`config.mk`:
```
export PLATFORM = asap7
export DESIGN_NAME = seq_scan_ctrl
export DESIGN_NICKNAME = d
export VERILOG_FILES = /design/src/rtl/seq_scan_ctrl.sv
export SDC_FILE = /design/constraint.sdc
export NUM_CORES = 1
export LEC_CHECK = 0
export BUFFER_PORTS_ARGS = -buffer_cell BUFx2_ASAP7_75t_R
export CORE_MARGIN = 1
export CORE_UTILIZATION = 40
export CORNER = TC
export CTS_CLUSTER_SIZE = 8
export DETAILED_ROUTE_END_ITERATION = 8
export GPL_TIMING_DRIVEN = 0
export PLACE_DENSITY = 0.63
export SLEW_MARGIN = 40
export SYNTH_ARGS = -nofsm -noshare
export SYNTH_HDL_FRONTEND = slang
export SYNTH_SLANG_ARGS = --single-unit
```
`constraint.sdc`:
```
# times in ps, capacitances in fF
create_clock -name clk -period 460 [get_ports clk]
set_input_delay 92 -clock clk [delete_from_list [all_inputs] [get_ports clk]]
set_output_delay 92 -clock clk [all_outputs]
set_load 2 [all_outputs]
```
`src/rtl/seq_scan_ctrl.sv`:
```
// Serial pattern scanner: shifts a captured stream MSB-first through an N-bit window,
// flagging, counting and locating matches against a captured code. Supports abort.
module seq_scan_ctrl #(
  parameter int N  = 4,
  parameter int W  = 16,
  parameter int CW = 5
) (
  input  logic          clk,
  input  logic          rst,
  input  logic          start_valid,
  output logic          start_ready,
  input  logic [N-1:0]  code,
  input  logic [N-1:0]  seed,
  input  logic [W-1:0]  stream,
  input  logic          abort,
  output logic          busy,
  output logic          hit,
  output logic          done,
  output logic          aborted,
  output logic [CW-1:0] match_cnt,
  output logic          found,
  output logic [CW-1:0] first_pos
);

  typedef enum logic [1:0] {IDLE, SHIFT, DONE} state_t;

  state_t        state, state_nxt;
  logic [N-1:0]  code_r;
  logic [N-1:0]  window;
  logic [W-1:0]  stream_r;
  logic [CW-1:0] idx;
  logic [N-1:0]  win_nxt;
  logic          match;
  logic          last;
  logic          accept;
  logic          do_shift;

  // Stream register shifts left each step, so the bit to consume is always the MSB
  assign win_nxt  = {window[N-2:0], stream_r[W-1]};
  assign match    = (win_nxt == code_r);
  assign last     = (idx == CW'(W - 1));
  assign accept   = (state == IDLE) && start_valid;
  assign do_shift = (state == SHIFT) && !abort;

  assign start_ready = (state == IDLE);
  assign busy        = (state == SHIFT);

  always_comb begin
    state_nxt = state;
    case (state)
      IDLE:    if (start_valid) state_nxt = SHIFT;
      SHIFT: begin
        if (abort)     state_nxt = IDLE;
        else if (last) state_nxt = DONE;
      end
      DONE:    state_nxt = IDLE;
      default: state_nxt = IDLE;
    endcase
  end

  always_ff @(posedge clk or posedge rst) begin
    if (rst) begin
      state     <= IDLE;
      window    <= '0;
      idx       <= '0;
      hit       <= 1'b0;
      done      <= 1'b0;
      aborted   <= 1'b0;
      match_cnt <= '0;
      found     <= 1'b0;
      first_pos <= '0;
    end else begin
      state   <= state_nxt;
      hit     <= 1'b0;
      done    <= 1'b0;
      aborted <= 1'b0;
      if (accept) begin
        window    <= seed;
        idx       <= '0;
        match_cnt <= '0;
        found     <= 1'b0;
        first_pos <= '0;
      end else if (state == SHIFT) begin
        if (abort) begin
          aborted <= 1'b1;
        end else begin
          window <= win_nxt;
          idx    <= idx + 1'b1;
          hit    <= match;
          done   <= last;
          if (match) begin
            match_cnt <= match_cnt + 1'b1;
            if (!found) begin
              found     <= 1'b1;
              first_pos <= idx;
            end
          end
        end
      end
    end
  end

  // Job data: captured on accept, no reset needed since it is only read in SHIFT
  always_ff @(posedge clk) begin
    if (accept) begin
      code_r   <= code;
      stream_r <= stream;
    end else if (do_shift) begin
      stream_r <= stream_r << 1;
    end
  end

endmodule

```
# --- Word-level counts from Yosys, hierarchy flattened ---
# Index checks and enable logic that the tools add are counted.
word_totals:
  register_bits: 44
  input_bits: 28
classes:
  n_addsub: 2
  eq_ne: 7
  n_mux: 34
  n_reduce_logical: 11
op_table:
  columns: ["op", "count"]
  rows:
  - ["two-way mux 5 bit", 12]
  - ["two-way mux 16 bit", 2]
  - ["two-way mux 1 bit", 13]
  - ["adder 5 x 1 -> 5 bit, second input constant", 2]
  - ["two-way mux 3 bit", 3]
  - ["two-way mux 2 bit", 3]
  - ["nonzero test 2 bit", 3]
  - ["equality test 5 x 4 -> 1 bit, second input constant", 1]
  - ["equality test 4 bit", 1]
  - ["!= test 2 x 1 -> 1 bit, second input constant", 2]
  - ["case mux 2 bit (2 select lines)", 1]
  - ["AND reduction 2 bit", 2]
  - ["AND reduction 4 bit", 1]
  - ["!= test 3 x 2 -> 1 bit, second input constant", 1]
  - ["AND reduction 3 bit", 1]
  - ["equality test 2 x 1 -> 1 bit, second input constant", 1]
  - ["logical AND 1 bit", 2]
  - ["logical NOT 2 bit", 1]
  - ["!= test 2 bit, second input constant", 1]
  - ["logical NOT 1 bit", 1]

# --- Logic depth before layout (Yosys ltp) ---
depth:
  depth_word: 5
  ltp_mapped: 6
  mapped_depth_nobuf: 4

# --- Least setup slack after synthesis ---
# Ideal clock, no wire load.
synth_timing:
  path_kind: "register to register"
  startpoint: "register window[0]"
  endpoint: "register match_cnt[4]"
  arrival_ps: 242.4
  path_slack_ps: 196.7
  path_stages_with_launch: 6
  n_path_buf: 1
  period_less_slack_ps: 263.3
  path_cell_list: "DFFASRHQNx1 XOR2x1 OR4x2 BUFx6f OR4x1 NAND2x2"
synth_between:
  elab_chain_cells: 3
synth_rtl:
  columns: ["element", "line", "rtl"]
  rows:
  - ["from (decl)", "29", "logic [N-1:0] window;"]
  - ["from (signal assigned)", "87", "window <= win_nxt;"]
  - ["equality test 4 bit", "40", "assign match = (win_nxt == code_r);"]
  - ["nonzero test 2 bit (no line)", null, null]
  - ["AND reduction 3 bit (no line)", null, null]
  - ["to (signal assigned)", "92", "match_cnt <= match_cnt + 1'b1;"]
  - ["to (decl)", "20", "output logic [CW-1:0] match_cnt,"]
# No other way between the ends.
# A chain may end at the register's enable or synchronous reset.

# --- Worst setup path after layout ---
layout_timing:
  startpoint: "register state[0]"
  endpoint: "output port busy"
layout_between:
  elab_chain_cells: 1
layout_rtl:
  columns: ["element", "line", "rtl"]
  rows:
  - ["from (decl)", "27", "state_t state, state_nxt;"]
  - ["from (signal assigned)", "73", "state <= state_nxt;"]
  - ["equality test 2 x 1 -> 1 bit", "46", "assign busy = (state == SHIFT);"]
  - ["to (decl)", "16", "output logic busy,"]
# No other way between the ends.

==> results_dict.tcl <==
set metrics [dict create \
    cp_num_buf_inv 3 \
    path_clk_slew_ps 41 \
    yosysTopAreaCell "DFFASRHQNx1" \
    final_layout_size_suffix_gt1_frac 0.313 \
    cp.required_ps 368 \
    cts_hold_buf 0 \
    cts_resized 0 \
    hold_viol 0 \
    fin_crit_ps 315 \
    yosys.area.top_type_share 0.308 \
    grt_pass1_wl_um 858 \
    cpMostUsedCell "BUFx2" \
    p_leak_uw 0.0254 \
    numCtsBuffers 5 \
    syn_area_per_cell_um2 0.143 \
    grt_setup_unrepaired "no" \
    tightest_slew_ps 111 \
    final_cell_mix "BUFx2 (52), INVx1 (41), NOR2x1 (26)" \
    seq_power_share 0.504 \
    ys_ff_latch 44 \
    dr_wl_m3_um 231 \
    cp_cell_sequence "BUFx2 > INVx1 > AND2x2 > BUFx2" \
    wl_m2_um 211 \
    dr.pass1.iters 4 \
    routabilityCongestion 0.556 \
    drv_cap 0 \
    critPathLaunchType "flip-flop" \
    coreArea_um2 71.4 \
    dieWidth_um 10.6 \
    gr-total-overflow 0 \
    hp-class "in2async" \
    ioPinCount 44 \
    synth.cell_area_um2 29.5 \
    status "finished, final reports clean" \
    finalSetupViolations 0 \
    yosysWarnings 1 \
    grt_pass1_vias 1975 \
    wl_m4_um 42 \
    dp_hpwl_um 387 \
    arrival_ps 223 \
    finalInstanceArea_um2 36.1 \
    dpl_cell_area_um2 35.3 \
    vias 2024 \
    netlist_instances 206 \
    worstSetupPathType "reg2out" \
    initial_utilization 0.413 \
    synthToLayoutAreaGrowth_pct 22.3 \
    cp_max_fo 10 \
    root_buffer "BUFx2" \
    antenna_cells 0 \
    peakVddDrop_mv 1.88 \
    routedWlPerCell_um 1.50 \
    ys_types 28 \
    clock_latency_ps 56 \
    drcViolationCount 0 \
    clockPowerShare 0.222 \
    cp_top_family "buffers and inverters" \
    vias_per_cell 5.95 \
    power_switching_uw 89.3 \
    setup_tns_ps 0 \
    die_area_um2 112 \
    clk_path_buf_depth 2 \
    yosysSeqAreaShare 0.506 \
    swShare 0.324 \
    intPower_uw 186 \
    combPwrFrac 0.274 \
    cp-end-kind "primary output" \
    synthTopCellsByArea "DFFASRHQNx1 (31%), DFFHQNx1 (20%), AO221x1 (8.4%), NOR2x1 (7.7%), INVx1 (6.2%)" \
    postCtsSetupBuffers 0 \
    grt_max_degree 25 \
    power.density_nw_per_um2 7630 \
    wl_um 509 \
    max_freq_mhz 3180 \
    grt_usage 0.0597 \
    portBuffers 41 \
    mostFrequentLayoutCell "BUFx2" \
    clock_skew_ps 6.55 \
    htreeDepth 2 \
    rows 31 \
    die_h_um 10.6 \
    timing.final.crit_share 0.684 \
    max_slew_margin 0.654 \
    crit_path_max_incr_delay_ps 67 \
    drtIter0Drc 64 \
    final_nets 305 \
    clock-sinks 44 \
    finalMaxSlewViolations 0 \
    slowest_stage "DFFASRHQNx1" \
    cts_tree "done" \
    antenna_left 0 \
]
## registers in the layout, summed over array words and instances (netlist names), 2 cells and up
| register | cells |
|---|---|
| window | 3 |
| first_pos | 5 |
| code_r | 4 |
| state | 2 |
| match_cnt | 5 |
| stream_r | 16 |
| idx | 5 |
## per-stage QoR
stage	hold slack [ps]	total power (µW)	util	cells	setup WS [ps]
detailed placement	68.4	218	0.494	332	183
floorplan	66.4	204	-	229	197
global placement	67.9	218	0.494	332	185
global route	47.6	286	0.505	340	138
finish	46.7	275	0.505	340	145
CTS	49.8	277	0.505	340	145
## path summary, 6_finish.rpt
kind | cells after the start | startpoint | slack [ps] | to
max | 4 | state[0] | 145 | busy
max reg2reg | 5 | window[0] | 177 | match_cnt[4]
min in group clk | 2 | code[2] | 51 | code_r[2]
min | 2 | rst | 47 | state[0]
min reg2reg | 2 | stream_r[0] | 66 | stream_r[0]
max in group asynchronous | 2 | rst | 375 | first_pos[1]
## routing by layer
metal / share of wire / track usage / vias up
M4: 0.083 / 0.0250 / 28
M7: 0 / 0 / -
M5: 0.045 / 0.0211 / 0
M3: 0.45 / 0.113 / 113
M6: 0 / 0 / 0
M2: 0.41 / 0.134 / 1080
M1: - / - / 803
## synthesized netlist by cell type (all sizes together)
cell        n
OA21        4
XNOR2       2
AND3        4
NAND2       3
TIEHI       1
DFFHQN     20
AND4        1
XOR2        4
INV        42
DFFASRHQN  24
AO32        1
OR3         2
AND2        7
OR4         9
NOR2       26
AOI21       1
AO221      17
OA211       8
BUF        11
AO21       11
OR5         2
OAI21       6
## final cells by class
| cell class | count | area (µm²) |
|---|---|---|
| fillers | 393 | 35.3 |
| flip-flops and latches | 44 | 14.9 |
| multi-input cells | 108 | 11.8 |
| repair buffers | 41 | 2.99 |
| inverters | 42 | 1.85 |
| well taps | 62 | 1.81 |
| tie cells | 24 | 1.05 |
| plain buffers | 11 | 0.933 |
| clock buffers | 7 | 0.685 |
| clock inverters | 1 | 0.0729 |
## cells by family (layout without fill, tap and decap cells)
logic type | after synthesis | count (layout) | synth area share
xor+xnor | 6 | 6 | 0.0331
simple gates | 54 | 54 | 0.172
buf+inv | 53 | 102 | 0.0939
compound gates | 48 | 48 | 0.194
other cells | 1 | 24 | 0.00148
flops | 44 | 44 | 0.506
## worst reg2reg max path, delay by kind of cell, from the launching register on
kind | cells | stage delay (ps)
simple gates | 3 | 118
xor+xnor | 1 | 35
buf+inv | 1 | 30
flops | 1 | 84
## power groups by stage
stage,Sequential [µW],Combinational (µW),Clock (µW)
floorplan,141,63.4,0
global placement,143,75.1,0
detailed placement,143,75.6,0
CTS,139,75.9,62.8
global route,140,80.3,65.4
finish,139,75.6,61.0
No activity file was read; power rests on OpenSTA's default activity.
